$ cat src/rtl/usb_tx_arb.sv
// rtl/usb_tx_arb.sv - USB TX channel arbiter with packet lock and output beat FIFO.
// Define USB_TX_RR_ARB_EN for round-robin IDLE selection; fixed lowest-index priority otherwise.
module usb_tx_arb #(
    parameter int NCH   = 2,
    parameter int DW    = 8,
    parameter int DEPTH = 4,
    localparam int GW   = (NCH > 2) ? $clog2(NCH) : 1,
    localparam int LW   = $clog2(DEPTH + 1)
) (
    input  logic              clk,
    input  logic              rst_n,
    input  logic [NCH-1:0]    s_valid,
    output logic [NCH-1:0]    s_ready,
    input  logic [NCH-1:0]    s_sop,
    input  logic [NCH-1:0]    s_eop,
    input  logic [NCH-1:0]    s_cancel,
    input  logic [NCH*DW-1:0] s_data,
    output logic              m_valid,
    output logic              m_sop,
    output logic              m_eop,
    output logic              m_cancel,
    output logic [DW-1:0]     m_data,
    input  logic              m_ready,
    output logic              m_sop_fire,
    output logic [GW-1:0]     grant,
    output logic              busy,
    output logic [LW-1:0]     level
);

    localparam int PW = (DEPTH > 1) ? $clog2(DEPTH) : 1;
    localparam int EW = DW + 3;

    typedef enum logic {IDLE, LOCK} state_t;

    state_t        state_q, state_d;
    logic [GW-1:0] grant_q, grant_d;
    logic [GW-1:0] sel;
    logic [GW-1:0] sel_next;
    logic          found;
    logic [PW-1:0] wptr_q, wptr_d;
    logic [PW-1:0] rptr_q, rptr_d;
    logic [LW-1:0] level_q, level_d;
    logic [EW-1:0] hold_q, hold_d;
    logic [EW-1:0] mem_q [DEPTH];
    logic [EW-1:0] head;
    logic [EW-1:0] wbeat;
    logic          full;
    logic          push;
    logic          pop;
`ifdef USB_TX_RR_ARB_EN
    logic [GW-1:0] rr_q, rr_d;
`endif

    // In LOCK the locked channel is the only candidate, valid or not.
    always_comb begin
        sel   = '0;
        found = 1'b0;
        if (state_q == LOCK) begin
            sel   = grant_q;
            found = 1'b1;
        end else begin
`ifdef USB_TX_RR_ARB_EN
            for (int k = 0; k < NCH; k++) begin
                if (!found && s_valid[(int'(rr_q) + k) % NCH]) begin
                    found = 1'b1;
                    sel   = GW'((int'(rr_q) + k) % NCH);
                end
            end
`else
            for (int k = NCH - 1; k >= 0; k--) begin
                if (s_valid[k]) begin
                    found = 1'b1;
                    sel   = GW'(k);
                end
            end
`endif
        end
    end

    assign full     = (level_q == LW'(DEPTH));
    assign sel_next = (sel == GW'(NCH - 1)) ? '0 : sel + 1'b1;

    always_comb begin
        s_ready = '0;
        if (rst_n && found && !full) begin
            s_ready[sel] = 1'b1;
        end
    end

    assign push  = |(s_ready & s_valid);
    assign wbeat = {s_cancel[sel], s_eop[sel], s_sop[sel], s_data[sel*DW +: DW]};
    assign head  = mem_q[rptr_q];
    assign m_valid = (level_q != '0);
    assign pop     = m_valid & m_ready;

    // Outputs come from the FIFO head; when empty they replay the last popped beat.
    assign {m_cancel, m_eop, m_sop, m_data} = m_valid ? head : hold_q;
    assign m_sop_fire = pop & m_sop;
    assign grant      = grant_q;
    assign busy       = (state_q == LOCK);
    assign level      = level_q;

    always_comb begin
        wptr_d  = push ? wptr_q + 1'b1 : wptr_q;
        rptr_d  = pop ? rptr_q + 1'b1 : rptr_q;
        hold_d  = pop ? head : hold_q;
        level_d = level_q;
        case ({push, pop})
            2'b10:   level_d = level_q + 1'b1;
            2'b01:   level_d = level_q - 1'b1;
            default: level_d = level_q;
        endcase
    end

    always_comb begin
        state_d = state_q;
        grant_d = push ? sel : grant_q;
`ifdef USB_TX_RR_ARB_EN
        rr_d    = rr_q;
`endif
        case (state_q)
            IDLE: begin
                // A cancelled start beat is forwarded but never opens a lock.
                if (push && wbeat[DW] && !wbeat[DW+1] && !wbeat[DW+2]) begin
                    state_d = LOCK;
                end
`ifdef USB_TX_RR_ARB_EN
                if (push && wbeat[DW] && wbeat[DW+1]) begin
                    rr_d = sel_next;
                end
`endif
            end
            LOCK: begin
                if (push && (wbeat[DW+1] || wbeat[DW+2])) begin
                    state_d = IDLE;
`ifdef USB_TX_RR_ARB_EN
                    rr_d    = sel_next;
`endif
                end
            end
            default: state_d = IDLE;
        endcase
    end

    always_ff @(posedge clk or negedge rst_n) begin
        if (!rst_n) begin
            state_q <= IDLE;
            grant_q <= '0;
            wptr_q  <= '0;
            rptr_q  <= '0;
            level_q <= '0;
            hold_q  <= '0;
`ifdef USB_TX_RR_ARB_EN
            rr_q    <= '0;
`endif
        end else begin
            state_q <= state_d;
            grant_q <= grant_d;
            wptr_q  <= wptr_d;
            rptr_q  <= rptr_d;
            level_q <= level_d;
            hold_q  <= hold_d;
`ifdef USB_TX_RR_ARB_EN
            rr_q    <= rr_d;
`endif
        end
    end

    // Storage needs no reset: it is only observed while level is non-zero.
    always_ff @(posedge clk) begin
        if (push) begin
            mem_q[wptr_q] <= wbeat;
        end
    end

endmodule

$ cat config.mk
export PLATFORM = ihp-sg13g2
export DESIGN_NAME = usb_tx_arb
export DESIGN_NICKNAME = d
export VERILOG_FILES = /design/src/rtl/usb_tx_arb.sv
export SDC_FILE = /design/constraint.sdc
export NUM_CORES = 1
export LEC_CHECK = 0
export BUFFER_PORTS_ARGS = -buffer_cell sg13g2_buf_2
export CORE_UTILIZATION = 57
export CTS_CLUSTER_DIAMETER = 60
export DETAILED_ROUTE_END_ITERATION = 8
export PLACE_DENSITY = 0.82
export SLEW_MARGIN = 20
export SYNTH_ARGS = -nofsm -noshare
export SYNTH_HDL_FRONTEND = slang
export SYNTH_SLANG_ARGS = --single-unit
$ cat constraint.sdc
create_clock -name clk -period 1.5 [get_ports clk]
set_clock_uncertainty 0.1 [all_clocks]
set_input_delay 0.075 -clock clk [delete_from_list [all_inputs] [get_ports clk]]
set_output_delay 0.075 -clock clk [all_outputs]
set_load 0.03 [all_outputs]
==> results of run 1 <==
[timing repair]
action,in CTS,in global routing
pin swaps,0,2
endpoints found under the setup margin,12,20
endpoints found under the hold margin,31,0
hold buffers,20,0
resized for setup,5,10
[worst paths after layout]
| kind | end | startpoint | slack (ps) |
|---|---|---|---|
| min in group asynchronous | wptr_q[0] | rst_n | 390 |
| setup reg to reg | mem_q[3][3] | grant | 80 |
| hold reg to reg | hold_q[8] | hold_q[8] | 210 |
| hold / removal | mem_q[3][10] | s_cancel[0] | 8 |
| setup / recovery | m_data[0] | level[1] | 80 |
| max in group asynchronous | hold_q[6] | rst_n | 570 |
[registers in the layout, summed over array words and instances (netlist names)]
signal,count
busy,1
hold_q,11
rptr_q,2
level,3
wptr_q,2
mem_q,44
grant,1
[per-layer routing]
layer   wire length, um  share of wire  global-route usage  vias to the layer above
Metal1                -              -                   -                     1086
Metal2             5590           0.58               0.216                      957
Metal3             3780           0.39               0.115                       35
Metal4              218          0.023                   0                        0
Metal5                0              0                   0                        -
[worst register-to-register path, stage by stage, from the launching register on]
cell	delay, ps
dfrbpq_1	220
nand2b_1	90
a21oi_1	110
nor3_2	210
and3_2	270
buf_8	120
mux2_2	170
[per-stage QoR]
| step | cells | setup TNS (ps) | total power (W) | worst slack (ps) | instance area, um2 |
|---|---|---|---|---|---|
| finish | 355 | 0 | 0.00810 | 81.3 | 7220 |
| global route | 355 | -5.28 | 0.00850 | -5.28 | 7220 |
| CTS | 355 | 0 | 0.00807 | 1.34 | 7170 |
| detailed placement | 318 | 0 | 0.00673 | 113 | 6430 |
| global placement | 318 | 0 | 0.00665 | 165 | 6430 |
| floorplan | 261 | 0 | 0.00594 | 70.4 | 5940 |
[layout make-up]
class                      count  area (um2)
fill                         340        2120
timing repair buffer          87        1020
inverter                       5        39.9
multi-input combinational    138        2310
tie                           44         319
sequential                    64        3140
clock buffer                  17         392
[logic make-up after synthesis]
family / after synthesis / share of synthesized area
simple gates: 33 / 0.0516
flops: 64 / 0.557
other cells: 1 / 0.00129
mux: 88 / 0.324
buf+inv: 15 / 0.0323
xor+xnor: 5 / 0.0129
compound gates: 12 / 0.0210
[synthesized netlist by cell type, drive strengths merged]
| cell | n |
|---|---|
| nand3 | 1 |
| a21oi | 6 |
| nand2b | 2 |
| o21ai | 3 |
| mux4 | 11 |
| nor2 | 9 |
| and2 | 4 |
| or3 | 1 |
| nor4 | 1 |
| xnor2 | 3 |
| and3 | 1 |
| dfrbpq | 64 |
| mux2 | 77 |
| nor3 | 5 |
| nor2b | 2 |
| xor2 | 2 |
| inv | 5 |
| nand2 | 5 |
| buf | 10 |
| a21o | 2 |
| or2 | 2 |
| tiehi | 1 |
| a22oi | 1 |
[where the power goes]
part           total [W]  switching (W)  internal, W
Sequential       0.00387       0.000364      0.00350
Clock            0.00126       0.000453     0.000803
Combinational    0.00298        0.00129      0.00169
==> results.json, run 1 <==
{
  "synthTopCellsByArea": "dfrbpq_1, mux2_1, mux4_1, buf_8, nor2_1",
  "drv_fanout": 1,
  "pin_count": 47,
  "first_pass_iters": 4,
  "ys_seq_area_frac": 0.557,
  "grt_max_degree": 17,
  "power.density_nw_per_um2": 1120,
  "clock_sinks": 64,
  "die_x_um": 134,
  "layout_commonest_cell": "mux2_1",
  "port-buffer-count": 46,
  "die_y_um": 134,
  "netlist-cell-type-count": 28,
  "hp-class": "in -> reg",
  "vias": 2078,
  "gr-total-overflow": 0,
  "cts_buffers": 17,
  "cp.arrival_ps": 1240,
  "finalHoldViolCount": 0,
  "path_buf_inv": 3,
  "synth_area_um2": 5620,
  "nets": 384,
  "fmax_ghz": 0.705,
  "vdd_drop_max_uv": 7770,
  "cts_buffer_depth": 2,
  "max_slew_margin": 0.885,
  "maxCapViolCount": 0,
  "coreArea_um2": 9340,
  "grt_pass1_wl_um": 15600,
  "cts_max_level": 4,
  "taps": 0,
  "slew_violations": 0,
  "tightestPinTransition_ps": 288,
  "grt_use_total": 0.0797,
  "clk_pin_slew_ps": 30,
  "clockRootBuffer": "buf_4",
  "p_leak_nw": 198,
  "period_needed_ps": 1420,
  "grt_pass1_vias": 2269,
  "period_share": 0.946,
  "syn_avg_cell_area_um2": 25.8,
  "antenna_found_initial": 0,
  "ff2ff_path_depth": 6,
  "path_cells": "buf_8, nor3_2, buf_2, mux2_1, buf_2",
  "start_util": 0.602,
  "synth_seq_cells": 64,
  "critPathRequiredTime_ps": 1320,
  "syn_inst": 218,
  "cts_tree": "done",
  "synth_warnings": 1,
  "cp-start-kind": "flip-flop",
  "min_path_cells": 3,
  "drive_gt1_frac": 0.234,
  "status": "finished, violations left",
  "dpl.hpwl_um": 6990,
  "final_util": 0.773,
  "design.die.area_um2": 18000,
  "path_class": "reg -> out",
  "endpoint_kind": "output pin",
  "wl_um": 9600,
  "setup_viol": 0,
  "crit_path_top_delay_cell": "dfrbpq_1",
  "whs_ps": 8.11,
  "rows": 25,
  "post-cts-setup-buffers": 0,
  "ant_nets": 0,
  "clk_latency_ps": 340,
  "gp_congestion": 0.475,
  "cp_max_fo": 6,
  "routed_via_density": 5.85,
  "areaGrowthSynthToFinish_pct": 28.4,
  "synth_top_area_frac": 0.557,
  "cp.depth": 5,
  "slowest_delay_ps": 200,
  "drtIter0Drc": 85,
  "cp_common_cell": "buf_2",
  "synth_top_area_cell": "dfrbpq_1",
  "drc": 0,
  "violations": "max-fanout violations",
  "wire_per_inst_um": 27.0,
  "cpLargestDelayFamily": "buffers and inverters",
  "antenna_cells": 0,
  "layout_common_cells": "mux2_1, dfrbpq_1, buf_2, tiehi, buf_8"
}
(Power assumes the default switching activity.)
==> inputs of run 2 (changes only) <==
- ABC_AREA: unset -> 1
- PLACE_DENSITY: 0.82 -> 0.81
- clock period: 1.5 -> 1.44 ns (I/O delays scaled with it)
==> run 2 against run 1 <==
The flow finishes with violations (max-fanout violations, negative setup slack); via count up 56%; wire length is 44% higher; non-clock buffer count rose by 47; area after synthesis up 4.5%; global-route usage increased by 1.2 points; sequential power grew 1%; total power increased by 8.7%; sequential share of layout area down 4.6 points; final cell count increased by 62%; count of clock-buffer cells in the layout rose by 15.
==> results.json, run 2 <==
{
  "design.die.area_um2": 18600,
  "gr-total-overflow": 0,
  "cp_max_fo": 4,
  "cp-start-kind": "flip-flop",
  "antenna_found_initial": 0,
  "nets": 588,
  "crit_start": "level[1]",
  "synth_commonest_cells": "nand2_1, dfrbpq_1, o21ai_1",
  "p_leak_nw": 186,
  "coreArea_um2": 9950,
  "layout_commonest_cell": "nand2_1",
  "setup_slack_ps": -79.7,
  "drive_gt1_frac": 0.221,
  "vdd_drop_max_uv": 17100,
  "endpoint_kind": "flip-flop",
  "wl_um": 13900,
  "power.density_nw_per_um2": 1090,
  "die_y_um": 137,
  "fmax_ghz": 0.658,
  "crit_end": "mem_q[2][6]",
  "pin_count": 47,
  "drv_fanout": 1,
  "synth_top_area_frac": 0.534,
  "synth_top_area_cell": "dfrbpq_1",
  "antenna_cells": 0,
  "rrSetupSlack_ps": -80,
  "violations": "max-fanout violations, negative setup slack",
  "gp_congestion": 0.531,
  "maxCapViolCount": 0,
  "rr_endpoint": "mem_q[2][6]",
  "tightestPinTransition_ps": 271,
  "slew_violations": 0,
  "synth_seq_cells": 64,
  "syn_inst": 386,
  "yosys_most_used_dff": "dfrbpq_1",
  "rows": 26,
  "layout_common_cells": "nand2_1, o21ai_1, buf_2, dfrbpq_1, inv_1",
  "taps": 0,
  "regMostFlops": "mem_q",
  "grt_pass1_vias": 3017,
  "power_w": 0.00880,
  "cts_buffers": 17,
  "start_util": 0.590,
  "rsz0062_at_grt": "yes",
  "grt_use_total": 0.0921,
  "routed_via_density": 5.63,
  "wl_metal4_um": 1290,
  "pre_cts_ws_ps": -7.09,
  "period_needed_ps": 1520,
  "vias": 3232,
  "placed_cells": 495,
  "synthTopCellsByArea": "dfrbpq_1, o21ai_1, nand2_1, inv_1, a21oi_1",
  "drtIter0Drc": 252,
  "max_slew_margin": 0.892,
  "cts_tree": "done",
  "wl_metal3_um": 4800,
  "cts_buffer_depth": 2,
  "die_x_um": 137,
  "r2r-start": "level[1]",
  "cp.arrival_ps": 1610,
  "drc": 0,
  "clk_pin_slew_ps": 30,
  "cts_max_level": 4,
  "largest_register_ffs": 44,
  "setup_viol": 5,
  "netlist-cell-type-count": 21,
  "finalHoldViolCount": 0,
  "clock_sinks": 64,
  "clk_latency_ps": 340,
  "status": "finished, violations left",
  "dpl.hpwl_um": 8470,
  "drt-metal2-wl_um": 7720,
  "critPathRequiredTime_ps": 1530,
  "yosysMostFrequentCell": "nand2_1",
  "synth_area_um2": 5880,
  "first_pass_iters": 4,
  "ant_nets": 0,
  "ys_seq_area_frac": 0.534,
  "synth_warnings": 1,
  "grt_max_degree": 17,
  "syn_avg_cell_area_um2": 15.2,
  "period_share": 1.06,
  "wire_per_inst_um": 24.1,
  "clockRootBuffer": "buf_4",
  "fin_cells": 574,
  "hp-class": "in -> async",
  "grt_pass1_wl_um": 18800,
  "path_class": "reg -> reg",
  "ff2ff_path_depth": 12,
  "areaGrowthSynthToFinish_pct": 37.9,
  "port-buffer-count": 46
}
-- run 2: worst min-delay path by stage --
stage             endpoint  slack (ps)
2_1_floorplan         busy          70
3_3_place_gp   mem_q[3][7]         190
3_5_place_dp   mem_q[3][0]         190
4_1_cts          hold_q[2]           4
5_1_grt         hold_q[10]          20
6_report        hold_q[10]          40
-- run 2: worst max-delay path: stages (launching register included) --
cell and delay [ps]:
dfrbpq_2 200, nor2_1 80, nand2_1 60, nand2_1 70, nor2b_2 70, nand3_1 120
nand2_2 80, nand2_2 70, nor2_2 140, buf_1 120, buf_1 110, nand2_1 90
o21ai_1 70
-- run 2: layer usage --
layer,track usage,vias up,part of all wire
Metal5,0,-,0.0033
Metal4,0.00253,6,0.093
Metal3,0.125,159,0.35
Metal2,0.257,1462,0.56
Metal1,-,1605,-
-- run 2: layout make-up --
type / count / area (um2)
clock buffer: 32 / 501
fill: 371 / 1850
inverter: 57 / 319
multi-input combinational: 243 / 2230
sequential: 64 / 3150
tie: 44 / 319
timing repair buffer: 134 / 1580
-- run 2: repair_timing --
action	CTS	global route
endpoints found under the setup margin	19	56
pin swaps	2	19
setup buffers	3	19
resized for setup	19	47
endpoints found under the hold margin	40	0
hold buffers	25	0
-- run 2: cell families (layout without fill, tap and decap cells) --
group / count (synthesis) / count (layout) / synth area share
AOI/OAI and AO/OA: 106 / 106 / 0.167
other: 1 / 44 / 0.00124
DFF: 64 / 64 / 0.534
and+or+nand+nor: 121 / 121 / 0.161
muxes: 9 / 9 / 0.0278
xor gates and xnor gates: 7 / 7 / 0.0173
buffers and inverters: 78 / 223 / 0.0914
-- run 2: power breakdown --
part           internal [W]  switching (W)
Combinational       0.00137        0.00203
Sequential          0.00363       0.000285
Clock              0.000953       0.000541
-- run 2: stage by stage --
stage / utilization / cell area [um2] / hold slack [ps] / TNS (ps)
4_1_cts: 0.773 / 7690 / 3.67 / 0
3_5_place_dp: 0.674 / 6710 / 190 / -7.23
2_1_floorplan: - / 6190 / 69.0 / 0
3_3_place_gp: 0.674 / 6710 / 189 / 0
6_report: 0.814 / 8100 / 35.0 / -132
5_1_grt: 0.814 / 8100 / 15.9 / -2760
==> inputs of run 3 (changes only) <==
- REMOVE_ABC_BUFFERS: unset -> 1
==> run 3 against run 2 <==
The run ends with max-fanout violations unresolved; total power down 2.1%; highest routed layer unchanged; count of clock-buffer cells in the layout down 15; hold slack better by 15 ps; final cell count down 2.4%; sequential share of layout area up 0.18 points; die area unchanged; register-to-register slack better by 120 ps; core utilization down 0.42 points; fmax up 7.8%; global-route usage down 0.072 points; clock power down 11%; via count down 4.9%.
==> results.json, run 3 (synthesis gave the netlist of run 2 again) <==
{
  "vias": 3075,
  "drive_gt1_frac": 0.230,
  "p_leak_nw": 193,
  "setup_viol": 0,
  "antenna_cells": 0,
  "period_needed_ps": 1410,
  "rrSetupSlack_ps": 40,
  "critPathRequiredTime_ps": 1540,
  "clock_sinks": 64,
  "max_slew_margin": 0.895,
  "layout_commonest_cell": "nand2_1",
  "power.density_nw_per_um2": 1070,
  "clockRootBuffer": "buf_4",
  "rr_endpoint": "mem_q[1][3]",
  "busiest_layer": "Metal2",
  "grtUsagemetal3": 0.125,
  "gr-usage-metal2": 0.256,
  "grt_pass1_vias": 2983,
  "layout_common_cells": "nand2_1, o21ai_1, dfrbpq_1, inv_1, buf_2",
  "grt_pass1_wl_um": 18700,
  "r2r-start": "busy",
  "maxCapViolCount": 0,
  "largest_register_ffs": 44,
  "place_area_um2": 6700,
  "dpl.hpwl_um": 8550,
  "finalHoldViolCount": 0,
  "wl_metal3_um": 4750,
  "power_w": 0.00862,
  "wire_per_inst_um": 22.5,
  "cp.arrival_ps": 1510,
  "hp-class": "in -> reg",
  "status": "finished, violations left",
  "antenna_found_initial": 0,
  "die_y_um": 137,
  "ant_nets": 0,
  "regMostFlops": "mem_q",
  "grt_use_total": 0.0914,
  "cts_buffers": 17,
  "drv_fanout": 1,
  "rsz0062_at_grt": "yes",
  "drtIter0Drc": 282,
  "crit_end": "mem_q[1][3]",
  "gr-total-overflow": 0,
  "clk_latency_ps": 330,
  "grt_use_metal4": 0.00101,
  "period_share": 0.979,
  "tightestPinTransition_ps": 262,
  "gp_congestion": 0.500,
  "drc": 0,
  "areaGrowthSynthToFinish_pct": 37.1,
  "port-buffer-count": 46,
  "fmax_ghz": 0.709,
  "path_class": "in -> reg",
  "coreArea_um2": 9950,
  "finalInstanceArea_um2": 8060,
  "vdd_drop_max_uv": 11700,
  "die_x_um": 137,
  "nets": 589,
  "ff2ff_path_depth": 10,
  "slew_violations": 0,
  "routed_via_density": 5.49,
  "cp_max_fo": 8,
  "violations": "max-fanout violations",
  "cts_max_level": 4,
  "clk_pin_slew_ps": 30,
  "rows": 26,
  "grt_max_degree": 17,
  "taps": 0,
  "design.die.area_um2": 18600,
  "endpoint_kind": "flip-flop",
  "cts_buffer_depth": 2,
  "cts_tree": "done",
  "start_util": 0.590,
  "first_pass_iters": 4,
  "crit_start": "s_valid[0]",
  "pin_count": 47,
  "drt-metal2-wl_um": 7090,
  "wl_metal4_um": 695,
  "wl_um": 12600,
  "cp-start-kind": "input port"
}
## run 3: final cells by class
cell class / count / area (um2)
clock buffers: 17 / 392
fillers: 363 / 1890
inverters: 57 / 318
multi-input cells: 243 / 2260
flip-flops and latches: 64 / 3140
tie cells: 44 / 319
repair buffers: 135 / 1630
## run 3: metal layers
metal   vias up  share of wire
Metal3      119           0.38
Metal5        -         0.0048
Metal4        4          0.055
Metal2     1359           0.56
Metal1     1593              -
## run 3: through the flow
step           instances  hold WS [ps]  setup WS (ps)   util  setup TNS [ps]
2_1_floorplan        408          69.0           -586      -          -28610
3_3_place_gp         493           187           27.7  0.673               0
3_5_place_dp         493           189          -42.8  0.673            -346
4_1_cts              538          32.8          -20.0  0.760           -20.0
5_1_grt              560          38.6          -50.4  0.810            -867
6_report             560          49.9           29.8  0.810               0
## run 3: worst min path at each step
| stage | from | slack, ps | cells past startpoint | end |
|---|---|---|---|---|
| 2_1_floorplan | rst_n | 70 | 0 | busy |
| 3_3_place_gp | mem_q[3][5] | 190 | 2 | mem_q[3][5] |
| 3_5_place_dp | mem_q[3][1] | 190 | 2 | mem_q[3][1] |
| 4_1_cts | rst_n | 30 | 6 | grant |
| 5_1_grt | rst_n | 40 | 6 | grant |
| 6_report | rst_n | 50 | 6 | grant |
## run 3: critical path, cell delays in order
cell and delay (ps):
dlygate4sd3_1 380, buf_2 90, nor2_2 80, nand2_2 70, o21ai_1 80, nand3_1 150, nand2_2 80, nand2_2 100
nor2_2 130, buf_4 150, nand2_1 70, o21ai_1 50
## run 3: repair_timing
| item | in CTS | in global routing |
|---|---|---|
| setup buffers | 3 | 22 |
| hold buffers | 25 | 0 |
| endpoints found under the setup margin | 36 | 61 |
| hold endpoints to repair | 35 | 0 |
| pin swaps | 2 | 20 |
| gates resized for setup | 15 | 66 |
| cloned | 0 | 0 |
## run 3: power breakdown
part,internal [W],switching [W]
clock,0.000835,0.000483
combinational,0.00146,0.00195
sequential,0.00363,0.000267
total,0.00592,0.00270
